## src/rtl/microc_pkg.sv

```systemverilog
// Shared constants for the microcontroller core: instruction layout and ALU op codes.
// Return-stack support is built only when MICROC_STACK_EN is defined.
package microc_pkg;
  localparam int INSTR_W = 16;

  localparam int OPC_MSB = 15;
  localparam int OPC_LSB = 10;
  localparam int RA1_MSB = 11;
  localparam int RA1_LSB = 8;
  localparam int RA2_MSB = 7;
  localparam int RA2_LSB = 4;
  localparam int WA3_MSB = 3;
  localparam int WA3_LSB = 0;
  localparam int IMM_MSB = 11;
  localparam int IMM_LSB = 4;

  typedef enum logic [2:0] {
    OP_PASS = 3'b000,
    OP_NOT  = 3'b001,
    OP_ADD  = 3'b010,
    OP_SUB  = 3'b011,
    OP_AND  = 3'b100,
    OP_OR   = 3'b101,
    OP_NEGA = 3'b110,
    OP_NEGB = 3'b111
  } alu_op_e;
endpackage

```

## src/rtl/microc_stack.sv

```systemverilog
// Return-address LIFO. Push is ignored when full, pop when empty; dout shows the top entry.
module microc_stack #(
  parameter int PCW    = 10,
  parameter int SDEPTH = 8
) (
  input  logic                      clk,
  input  logic                      reset,
  input  logic                      push,
  input  logic                      pop,
  input  logic [PCW-1:0]            din,
  output logic [PCW-1:0]            dout,
  output logic                      full,
  output logic                      empty,
  output logic [$clog2(SDEPTH):0]   count
);
  localparam int CW = $clog2(SDEPTH) + 1;
  localparam int IW = $clog2(SDEPTH);

  logic [PCW-1:0] mem [SDEPTH];
  logic [IW-1:0]  top_idx;

  assign full    = (count == CW'(SDEPTH));
  assign empty   = (count == '0);
  assign top_idx = IW'(count - CW'(1));
  assign dout    = mem[top_idx];

  // Clearing the count is enough to discard the contents on reset.
  always_ff @(posedge clk or negedge reset) begin
    if (!reset)              count <= '0;
    else if (push && !full)  count <= count + CW'(1);
    else if (pop && !empty)  count <= count - CW'(1);
  end

  always_ff @(posedge clk) begin
    if (push && !full) mem[count[IW-1:0]] <= din;
  end
endmodule

```

## src/rtl/microc_call.sv

```systemverilog
// Single-cycle microcontroller datapath with subroutine call/return.
// Define MICROC_STACK_EN to build the return stack; otherwise s_call/s_ret are ignored.
module microc_call import microc_pkg::*; #(
  parameter int DW     = 8,
  parameter int PCW    = 10,
  parameter int SDEPTH = 8
) (
  input  logic                    clk,
  input  logic                    reset,
  input  logic [INSTR_W-1:0]      instr,
  output logic [PCW-1:0]          iaddr,
  output logic [5:0]              Opcode,
  output logic                    z,
  input  logic                    s_inc,
  input  logic                    s_inm,
  input  logic                    we3,
  input  logic                    wez,
  input  logic [2:0]              Op,
  input  logic                    s_call,
  input  logic                    s_ret,
  output logic [$clog2(SDEPTH):0] sp,
  output logic                    stk_err
);
  logic [DW-1:0]  rf [16];
  logic [3:0]     ra1, ra2, wa3;
  logic [DW-1:0]  a, b, alu, wd3;
  logic [PCW-1:0] pc, pc_inc, pc_nxt, target;

  assign Opcode = instr[OPC_MSB:OPC_LSB];
  assign ra1    = instr[RA1_MSB:RA1_LSB];
  assign ra2    = instr[RA2_MSB:RA2_LSB];
  assign wa3    = instr[WA3_MSB:WA3_LSB];
  assign target = instr[PCW-1:0];
  assign iaddr  = pc;
  assign pc_inc = pc + PCW'(1);

  // r0 is hardwired to zero on read; writes to it are dropped below.
  assign a   = (ra1 == 4'd0) ? '0 : rf[ra1];
  assign b   = (ra2 == 4'd0) ? '0 : rf[ra2];
  assign wd3 = s_inm ? DW'(instr[IMM_MSB:IMM_LSB]) : alu;

  always_comb begin
    alu = a;
    case (alu_op_e'(Op))
      OP_PASS: alu = a;
      OP_NOT:  alu = ~a;
      OP_ADD:  alu = a + b;
      OP_SUB:  alu = a - b;
      OP_AND:  alu = a & b;
      OP_OR:   alu = a | b;
      OP_NEGA: alu = '0 - a;
      OP_NEGB: alu = '0 - b;
      default: alu = a;
    endcase
  end

  always_ff @(posedge clk) begin
    if (we3 && wa3 != 4'd0) rf[wa3] <= wd3;
  end

  always_ff @(posedge clk or negedge reset) begin
    if (!reset) begin
      pc <= '0;
      z  <= 1'b0;
    end else begin
      pc <= pc_nxt;
      if (wez) z <= (alu == '0);
    end
  end

`ifdef MICROC_STACK_EN
  logic           push, pop, full, empty, err_set;
  logic [PCW-1:0] top;

  // Call wins over return, return over plain sequencing.
  always_comb begin
    push    = 1'b0;
    pop     = 1'b0;
    err_set = 1'b0;
    pc_nxt  = s_inc ? pc_inc : target;
    if (s_call) begin
      pc_nxt  = target;
      push    = !full;
      err_set = full;
    end else if (s_ret) begin
      if (empty) begin
        pc_nxt  = pc_inc;
        err_set = 1'b1;
      end else begin
        pc_nxt = top;
        pop    = 1'b1;
      end
    end
  end

  microc_stack #(.PCW(PCW), .SDEPTH(SDEPTH)) u_stack (
    .clk   (clk),
    .reset (reset),
    .push  (push),
    .pop   (pop),
    .din   (pc_inc),
    .dout  (top),
    .full  (full),
    .empty (empty),
    .count (sp)
  );

  always_ff @(posedge clk or negedge reset) begin
    if (!reset)       stk_err <= 1'b0;
    else if (err_set) stk_err <= 1'b1;
  end
`else
  logic unused_stack;
  assign unused_stack = s_call ^ s_ret;
  assign pc_nxt       = s_inc ? pc_inc : target;
  assign sp           = '0;
  assign stk_err      = 1'b0;
`endif
endmodule

```

## config.mk

```make
export PLATFORM = ihp-sg13g2
export DESIGN_NAME = microc_call
export DESIGN_NICKNAME = d
export VERILOG_FILES = /design/src/rtl/microc_pkg.sv /design/src/rtl/microc_stack.sv /design/src/rtl/microc_call.sv
export SDC_FILE = /design/constraint.sdc
export NUM_CORES = 1
export LEC_CHECK = 0
export ABC_AREA = 0
export BUFFER_PORTS_ARGS = -buffer_cell sg13g2_buf_4
export CORE_ASPECT_RATIO = 1.5
export CORE_MARGIN = 20
export CORE_UTILIZATION = 56
export DETAILED_ROUTE_END_ITERATION = 8
export PLACE_DENSITY_LB_ADDON = 0.2
export SLEW_MARGIN = 25
export SYNTH_ARGS = -nofsm -noshare
export SYNTH_HDL_FRONTEND = slang
export SYNTH_SLANG_ARGS = --single-unit
```

## constraint.sdc

```tcl
create_clock -name clk -period 2.5 [get_ports clk]
set_input_delay 0.25 -clock clk [delete_from_list [all_inputs] [get_ports clk]]
set_output_delay 0.25 -clock clk [all_outputs]
set_load 0.01 [all_outputs]
```

==> results.sh, run 1 <==
export IMPL_grt_usage=0.110
export IMPL_fin_cells=1328
export IMPL_synth_seq_cells=131
export IMPL_grt_pass1_vias=8134
export IMPL_via_count=8484
export IMPL_clock_path_buffers=3
export IMPL_hold_buffers=0
export IMPL_setup_tns_ps=-11.1
export IMPL_dp_cells=1249
export IMPL_grt_max_degree=17
export IMPL_die_area_um2=45600
export IMPL_worstHoldPathType="in -> reg"
export IMPL_clk_pin_slew_worst_paths_ps=30
export IMPL_power_density_nw_per_um2=440
export IMPL_synthFlopType="dfrbpq_1"
export IMPL_coreArea_um2=29200
export IMPL_h_tree_depth=5
export IMPL_hold_viol_final=0
export IMPL_synthCells=950
export IMPL_wl_um=38000
export IMPL_cp_end_kind="flop"
export IMPL_p_int_w=0.00696
export IMPL_setup_viol=1
export IMPL_avgViaCountPerCell=6.39
export IMPL_pre_cts_slack_ps=-308
export IMPL_slew_headroom=0.798
export IMPL_path_class="reg -> reg"
export IMPL_worst_slack_ps=-11.1
export IMPL_cap_violations=0
export IMPL_min_period_ps=2510
export IMPL_p_comb_frac=0.277
export IMPL_drive_above_1_share=0.147
export IMPL_die_h_um=252
export IMPL_synth_warnings=2
export IMPL_path_cells="mux4_1, mux2_1, mux2_2, or4_1, buf_2, o21ai_1, xnor2_1, buf_2, nand4_1, a21oi_1, a21oi_1, and4_1, buf_2, a21oi_2, buf_4, mux2_1"
export IMPL_ys_seq_area_frac=0.383
export IMPL_critPathBufInv=4
export IMPL_status="finished, violations left"
export IMPL_n_fill_cell=1318
export IMPL_rows=55
export IMPL_grt_pass1_wl_um=56500
export IMPL_tightest_slew_ps=507
export IMPL_crit_top_cell="buf_2"
export IMPL_power_frac_seq=0.434
export IMPL_arrival_ps=2750
export IMPL_p_switching_w=0.00233
export IMPL_drv_fanout=1
export IMPL_clock_skew_final_ps=10.6
export IMPL_slew_violations=0
export IMPL_avgSynthCellArea_um2=17.6
export IMPL_dr_pass1_iters=4
export IMPL_fin_crit_sh=1.00
export IMPL_pwr_share_clk=0.289
export IMPL_p_leak_nw=667
export IMPL_cpMaxStageDelayCell="or4_1"
export IMPL_cts_root_buf="buf_8"
export IMPL_place_gp_congestion=0.521
export IMPL_vdd_drop_max_uv=13500
export IMPL_synth_distinct_cells=42
export IMPL_die_x_um=181
export IMPL_ios=49
export IMPL_cts_buffers=49
export IMPL_power_w=0.00930
export IMPL_clock_latency_ps=360
export IMPL_crit_required_ps=2740
export IMPL_antenna_found_initial=0
export IMPL_synth_area_um2=16700
export IMPL_io_buffers=33
export IMPL_hold_ws_ps=54.8
export IMPL_crit_family="multiplexers"
export IMPL_nets=1354
export IMPL_drt_initial_drc_count=698
export IMPL_areaGrowthSynthToFinish_pct=26.1
export IMPL_drc=0
export IMPL_grt_overflow_total=0
export IMPL_hpwl_um=29000
export IMPL_clock_fmax_mhz=398
export IMPL_num_tap_cells=0
export IMPL_cts_tree="done"
export IMPL_max_stage_delay_ps=230
export IMPL_rsz0062_at_grt="true"
export IMPL_swShare=0.251
export IMPL_startpoint_type="flop"
export IMPL_worstPathMaxFanout=6
export IMPL_layout_common_cells="buf_1, dfrbpq_1, tiehi"
export IMPL_violations="max-fanout violations, negative setup slack"
export IMPL_final_common_cell="buf_1"
export IMPL_wl_per_cell_um=28.6
export IMPL_n_antenna_cell=0
export IMPL_drtAntennaViolNets=0
export IMPL_start_util=0.573
export IMPL_cts_sinks=131
-- stage by stage --
step                      cell area (um2)  utilization
final                               21100        0.722
after global routing                21100        0.722
after CTS                           20800        0.711
after detailed placement            19200        0.657
after global placement              19200        0.657
after floorplan                     17600            -
-- kinds of logic after synthesis --
kind of cell,Yosys count,share of synthesized area
buf+inv,129,0.0823
compound gates,181,0.111
simple gates,312,0.162
xor+xnor,29,0.0251
mux,166,0.236
flops,131,0.383
other cells,2,0.000867
-- what timing repair did --
| item | in CTS | in global routing |
|---|---|---|
| pin swaps | 3 | 26 |
| setup buffers | 3 | 25 |
| gates resized for setup | 3 | 35 |
| endpoints found under the setup margin | 22 | 61 |
-- cells in the mapped netlist (2+ instances only) --
| master | n | share of area |
|---|---|---|
| dfrbpq_1 | 131 | 0.38 |
| inv_2 | 2 | 0.00087 |
| nand3b_1 | 5 | 0.0038 |
| and3_1 | 7 | 0.0053 |
| nand4_1 | 8 | 0.0052 |
| and4_1 | 4 | 0.0035 |
| nor4_2 | 4 | 0.0052 |
| or4_1 | 4 | 0.0035 |
| a22oi_1 | 20 | 0.013 |
| or3_1 | 6 | 0.0046 |
| nand2_1 | 108 | 0.047 |
| nor4_1 | 5 | 0.0033 |
| nand3_1 | 14 | 0.0076 |
| nand2b_1 | 19 | 0.010 |
| nor2b_1 | 20 | 0.011 |
| or2_1 | 9 | 0.0049 |
| xor2_1 | 6 | 0.0052 |
| inv_1 | 24 | 0.0078 |
| a21oi_2 | 4 | 0.0035 |
| mux4_1 | 47 | 0.11 |
| nor2_1 | 68 | 0.029 |
| a21oi_1 | 40 | 0.022 |
| o21ai_1 | 84 | 0.046 |
| mux2_1 | 119 | 0.13 |
| nor3_1 | 15 | 0.0081 |
| a21o_1 | 14 | 0.011 |
| buf_1 | 51 | 0.022 |
| and2_1 | 11 | 0.0060 |
| buf_2 | 15 | 0.0081 |
| a221oi_1 | 18 | 0.016 |
| buf_8 | 14 | 0.020 |
| buf_4 | 21 | 0.018 |
| buf_16 | 2 | 0.0054 |
| xnor2_1 | 23 | 0.020 |
-- flip-flops by register name, indices dropped and copies added (netlist names) --
| signal | flops |
|---|---|
| rf | 120 |
| iaddr | 10 |
| z | 1 |
-- worst reg2reg max path: stages, from the launching register on --
cell and delay (ps):
dfrbpq_1 190, mux4_1 200, mux2_1 150, mux2_2 170, or4_1 230, buf_2 100, o21ai_1 190, xnor2_1 150
buf_2 120, nand4_1 120, a21oi_1 110, a21oi_1 60, and4_1 120, buf_2 80, a21oi_2 120, buf_4 150
mux2_1 110
-- layer usage --
layer	share of wire	track usage	wire, um	up-vias
Metal3	0.38	0.144	14300	411
Metal2	0.54	0.308	20500	3901
Metal4	0.083	0.00916	3160	0
Metal5	0	0	0	-
Metal1	-	-	-	4172
-- final cells by class --
| type | instances | area, um2 | area share |
|---|---|---|---|
| Multi-Input combinational cell | 688 | 9020 | 0.427 |
| Tie cell | 125 | 907 | 0.0430 |
| Inverter | 26 | 145 | 0.00687 |
| Clock buffer | 49 | 1500 | 0.0712 |
| Sequential cell | 131 | 6440 | 0.305 |
| Clock inverter | 3 | 16.3 | 0.000773 |
| Timing Repair Buffer | 306 | 3090 | 0.146 |
-- power by group through the flow --
stage / logic, W / clock network (W) / registers [W]
floorplan: 0.00170 / 0 / 0.00391
global placement: 0.00231 / 0 / 0.00400
detailed placement: 0.00236 / 0 / 0.00403
CTS: 0.00240 / 0.00269 / 0.00402
global route: 0.00277 / 0.00279 / 0.00408
finish: 0.00257 / 0.00269 / 0.00404
-- path summary, 6_finish.rpt --
| kind | start | to | slack [ps] | cells after the start |
|---|---|---|---|---|
| max in group asynchronous | reset | iaddr[1] | 2160 | 2 |
| max | rf[15][0] | rf[2][6] | -10 | 16 |
| min | s_inc | iaddr[9] | 50 | 2 |
| min reg2reg | rf[9][2] | rf[9][2] | 300 | 2 |
| min in group asynchronous | reset | iaddr[7] | 70 | 1 |
| max reg2reg | rf[15][0] | rf[2][6] | -10 | 16 |
No activity file was read; power rests on OpenSTA's default activity.
==> inputs of run 2 (changes only) <==
--- a/config.mk
+++ b/config.mk
@@ -6,11 +6,13 @@
 export NUM_CORES = 1
 export LEC_CHECK = 0
 export ABC_AREA = 0
-export BUFFER_PORTS_ARGS = -buffer_cell sg13g2_buf_4
+export CELL_PAD_IN_SITES_DETAIL_PLACEMENT = 0
+export CELL_PAD_IN_SITES_GLOBAL_PLACEMENT = 1
 export CORE_ASPECT_RATIO = 1.5
-export CORE_MARGIN = 20
-export CORE_UTILIZATION = 56
+export CORE_MARGIN = 24
+export CORE_UTILIZATION = 47
 export DETAILED_ROUTE_END_ITERATION = 8
+export DONT_BUFFER_PORTS = 1
 export PLACE_DENSITY_LB_ADDON = 0.2
 export SLEW_MARGIN = 25
 export SYNTH_ARGS = -nofsm -noshare
==> results.sh, run 2 (same netlist as run 1, synthesis figures left out) <==
export IMPL_die_x_um=202
export IMPL_top_register="rf"
export IMPL_clock_latency_ps=370
export IMPL_antenna_found_initial=0
export IMPL_hold_viol_final=0
export IMPL_violations="max-fanout violations"
export IMPL_setup_viol=0
export IMPL_slew_headroom=0.799
export IMPL_r2r_end="rf[9][7]"
export IMPL_hp_start="instr[5]"
export IMPL_path_cells="mux2_1, a221oi_1, nor2_1, nor4_2, buf_2, o21ai_1, a21o_1, a221oi_1, a21o_2, a22oi_1, mux2_2, a21o_2, buf_8, o21ai_1"
export IMPL_setup_tns_ps=0
export IMPL_hold_path_cell_count=2
export IMPL_hpwl_um=26700
export IMPL_r2r_setup_slack_ps=50
export IMPL_tightest_slew_ps=504
export IMPL_wl_metal4_um=1800
export IMPL_io_buffers=0
export IMPL_max_stage_delay_ps=250
export IMPL_clock_fmax_mhz=409
export IMPL_power_w=0.00895
export IMPL_dr_wl_metal3_um=14700
export IMPL_p_leak_nw=1090
export IMPL_status="finished, violations left"
export IMPL_largest_reg_flops=120
export IMPL_num_tap_cells=0
export IMPL_cpMaxStageDelayCell="nor4_2"
export IMPL_final_seq_area_um2=6420
export IMPL_nets=1228
export IMPL_rsz0062_at_grt="true"
export IMPL_layout_common_cells="buf_1, dfrbpq_1, tiehi"
export IMPL_ios=49
export IMPL_areaGrowthSynthToFinish_pct=17.1
export IMPL_postLayoutCoreUtil=0.561
export IMPL_start_util=0.479
export IMPL_place_gp_congestion=0.503
export IMPL_reg2reg_from="rf[2][0]"
export IMPL_grt_usage=0.0846
export IMPL_hold_end="iaddr[5]"
export IMPL_rows=60
export IMPL_drive_above_1_share=0.0982
export IMPL_slew_violations=0
export IMPL_grt_pass1_vias=7415
export IMPL_min_period_ps=2450
export IMPL_grt_overflow_total=0
export IMPL_cp_end_kind="flop"
export IMPL_cts_buffers=49
export IMPL_drc=0
export IMPL_arrival_ps=2680
export IMPL_metal2_length_um=19700
export IMPL_cap_violations=0
export IMPL_fin_crit_sh=0.978
export IMPL_n_antenna_cell=0
export IMPL_worstPathMaxFanout=8
export IMPL_coreArea_um2=34900
export IMPL_die_area_um2=56400
export IMPL_cts_sinks=131
export IMPL_final_common_cell="buf_1"
export IMPL_fin_cells=1202
export IMPL_startpoint_type="flop"
export IMPL_power_density_nw_per_um2=457
export IMPL_die_h_um=279
export IMPL_clock_skew_final_ps=8.36
export IMPL_drv_fanout=1
export IMPL_crit_required_ps=2730
export IMPL_reg2reg_depth=14
export IMPL_wl_per_cell_um=30.2
export IMPL_cts_tree="done"
export IMPL_vdd_drop_max_uv=15000
export IMPL_wl_um=36300
export IMPL_dp_cells=1124
export IMPL_grt_pass1_wl_um=54000
export IMPL_via_count=7607
export IMPL_multiInputGateArea_um2=8980
export IMPL_clock_path_buffers=3
export IMPL_grt_max_degree=44
export IMPL_drtAntennaViolNets=0
export IMPL_cts_root_buf="buf_8"
export IMPL_path_class="reg -> reg"
export IMPL_h_tree_depth=5
export IMPL_drt_initial_drc_count=413
export IMPL_clk_pin_slew_worst_paths_ps=30
export IMPL_avgViaCountPerCell=6.33
export IMPL_n_fill_cell=1897
export IMPL_worstHoldPathType="in -> reg"
export IMPL_dr_pass1_iters=5
[run 2: through the flow]
step	worst slack (ps)	hold WS [ps]	instance area, um2
after floorplan	0.987	270	17600
after global placement	-142	282	17700
after detailed placement	-186	290	17700
after CTS	15.9	5.64	19400
after global routing	-87.8	3.09	19600
final	54.8	8.01	19600
[run 2: worst max-delay path, delay by kind of cell, from the launching register on]
family / cells / cell delay, ps
AO/OA/AOI/OAI: 8 / 1180
buffers and inverters: 2 / 280
flip-flops: 1 / 190
multiplexers: 2 / 310
AND/OR/NAND/NOR: 2 / 350
[run 2: cell type report]
cell class	count	area share
sequential	131	0.328
timing repair buffer	180	0.0834
clock inverter	3	0.000833
inverter	26	0.00740
clock buffer	49	0.0767
tie	125	0.0463
multi-input combinational	688	0.458
[run 2: metal layers]
metal	share of wire	global-route usage	up-vias
Metal5	0.00019	0	-
Metal1	-	-	3909
Metal2	0.54	0.225	3494
Metal4	0.050	0.00496	2
Metal3	0.41	0.121	202
[run 2: how the worst max path moves through the flow]
stage                    from        end  depth (start not counted)
CTS                 rf[11][0]   rf[9][4]                         15
global route         rf[2][0]   rf[9][7]                         14
detailed placement   instr[7]  rf[13][4]                         16
finish               rf[2][0]   rf[9][7]                         14
global placement     instr[4]  rf[13][4]                         14
floorplan            instr[4]   rf[1][6]                         17
[run 2: power breakdown]
| part | switching [W] | internal (W) | total (W) |
|---|---|---|---|
| Combinational | 0.00104 | 0.00124 | 0.00227 |
| Sequential | 0.000305 | 0.00369 | 0.00399 |
| Clock | 0.000786 | 0.00190 | 0.00268 |
| Total | 0.00213 | 0.00682 | 0.00895 |
[run 2: timing repair]
action / CTS / global route
pin swaps: 2 / 28
setup buffers: 3 / 13
hold buffers: 7 / 0
endpoints found under the hold margin: 22 / 0
endpoints found under the setup margin: 14 / 74
gates resized for setup: 0 / 23
==> inputs of run 3 (changes only) <==
--- a/config.mk
+++ b/config.mk
@@ -14,7 +14,9 @@
 export DETAILED_ROUTE_END_ITERATION = 8
 export DONT_BUFFER_PORTS = 1
 export PLACE_DENSITY_LB_ADDON = 0.2
+export SETUP_SLACK_MARGIN = 0.2
 export SLEW_MARGIN = 25
 export SYNTH_ARGS = -nofsm -noshare
 export SYNTH_HDL_FRONTEND = slang
 export SYNTH_SLANG_ARGS = --single-unit
+export TNS_END_PERCENT = 1
==> results.sh, run 3 (same netlist as run 1, synthesis figures left out) <==
export IMPL_hold_viol_final=0
export IMPL_grt_busiest_layer="Metal2"
export IMPL_num_tap_cells=0
export IMPL_tightest_slew_ps=531
export IMPL_layout_common_cells="dfrbpq_1, tiehi, mux2_1"
export IMPL_avgViaCountPerCell=6.50
export IMPL_fin_cells=1190
export IMPL_h_tree_depth=5
export IMPL_multiInputGateArea_um2=9010
export IMPL_drc=0
export IMPL_wl_per_cell_um=31.2
export IMPL_coreArea_um2=34900
export IMPL_setup_tns_ps=0
export IMPL_drt_initial_drc_count=542
export IMPL_crit_required_ps=2750
export IMPL_hpwl_um=26600
export IMPL_cap_violations=0
export IMPL_hold_ws_ps=12.5
export IMPL_dp_cells=1111
export IMPL_cts_sinks=131
export IMPL_n_antenna_cell=0
export IMPL_cts_tree="done"
export IMPL_drv_fanout=1
export IMPL_die_area_um2=56400
export IMPL_place_gp_congestion=0.499
export IMPL_violations="max-fanout violations"
export IMPL_arrival_ps=2670
export IMPL_grt_pass1_wl_um=55600
export IMPL_grt_usage=0.0869
export IMPL_min_period_ps=2430
export IMPL_n_fill_cell=1884
export IMPL_wl_um=37100
export IMPL_grt_use_metal4=0.00338
export IMPL_final_seq_area_um2=6430
export IMPL_cts_root_buf="buf_8"
export IMPL_grt_overflow_total=0
export IMPL_clock_fmax_mhz=412
export IMPL_status="finished, violations left"
export IMPL_path_class="reg -> reg"
export IMPL_place_area_um2=17700
export IMPL_worst_slack_ps=71.6
export IMPL_start_util=0.479
export IMPL_die_x_um=202
export IMPL_vdd_drop_max_uv=5030
export IMPL_worstHoldPathType="in -> reg"
export IMPL_clock_latency_ps=370
export IMPL_slew_violations=0
export IMPL_grt_pass1_vias=7675
export IMPL_largest_reg_flops=120
export IMPL_grtUsagemetal3=0.124
export IMPL_areaGrowthSynthToFinish_pct=17.2
export IMPL_clock_skew_final_ps=11.7
export IMPL_die_h_um=279
export IMPL_startpoint_type="flop"
export IMPL_slew_headroom=0.788
export IMPL_drtAntennaViolNets=0
export IMPL_rsz0062_at_grt="true"
export IMPL_fin_area_um2=19600
export IMPL_worstPathMaxFanout=8
export IMPL_clk_pin_slew_worst_paths_ps=30
export IMPL_power_density_nw_per_um2=460
export IMPL_drive_above_1_share=0.113
export IMPL_fin_crit_sh=0.971
export IMPL_final_common_cell="dfrbpq_1"
export IMPL_cp_end_kind="flop"
export IMPL_via_count=7736
export IMPL_grt_metal2_usage=0.234
export IMPL_grt_max_degree=44
export IMPL_dr_pass1_iters=4
export IMPL_nets=1216
export IMPL_clock_path_buffers=3
export IMPL_antenna_found_initial=0
export IMPL_top_register="rf"
export IMPL_cts_buffers=49
export IMPL_setup_viol=0
export IMPL_pre_cts_slack_ps=-124
export IMPL_ios=49
export IMPL_p_leak_nw=1090
export IMPL_rows=60
export IMPL_io_buffers=0
[run 3: power by group]
group / internal, W / total, W / switching (W)
Combinational: 0.00124 / 0.00229 / 0.00105
Sequential: 0.00369 / 0.00401 / 0.000318
Clock: 0.00190 / 0.00272 / 0.000818
Total: 0.00683 / 0.00902 / 0.00218
[run 3: area by class of cell]
| class | count | area share |
|---|---|---|
| multi-input cells | 688 | 0.459 |
| flip-flops and latches | 131 | 0.328 |
| repair buffers | 168 | 0.0818 |
| clock buffers | 49 | 0.0767 |
| tie cells | 125 | 0.0462 |
| inverters | 26 | 0.00740 |
| clock inverters | 3 | 0.000832 |
[run 3: worst paths after layout]
kind	start	cells past startpoint	slack (ps)	to
min reg2reg	rf[15][7]	2	290	rf[15][7]
min in group asynchronous	reset	1	450	z
max	rf[14][2]	17	70	rf[12][6]
min	instr[9]	2	10	iaddr[9]
max in group asynchronous	reset	2	1750	iaddr[4]
max reg2reg	rf[14][2]	17	70	rf[12][6]
[run 3: repair_timing]
item	CTS	global route
hold buffers	8	0
setup buffers	10	5
gates resized for setup	1	31
pin swaps	7	31
setup endpoints to repair	76	88
hold endpoints to repair	22	0
[run 3: layer usage]
| layer | up-vias | routed length (um) |
|---|---|---|
| Metal5 | - | 29 |
| Metal4 | 3 | 1600 |
| Metal3 | 200 | 15000 |
| Metal2 | 3651 | 20500 |
| Metal1 | 3882 | - |
[run 3: metrics by stage]
| step | total power (W) | util |
|---|---|---|
| 3_3_place_gp | 0.00614 | 0.506 |
| 5_1_grt | 0.00942 | 0.561 |
| 4_1_cts | 0.00896 | 0.556 |
| 6_report | 0.00902 | 0.561 |
| 2_1_floorplan | 0.00561 | - |
| 3_5_place_dp | 0.00618 | 0.506 |
[run 3: worst max-delay path, stage by stage (launching register included)]
cell and delay, ps:
dfrbpq_1 190, mux4_1 190, a22oi_1 110, a221oi_1 120, buf_2 120, nor4_2 120
buf_2 140, nor3_2 50, nor4_2 180, xor2_1 210, buf_2 130, nor3_1 40
a221oi_1 100, and4_1 190, buf_2 90, a21oi_2 80, buf_8 110, mux2_1 120
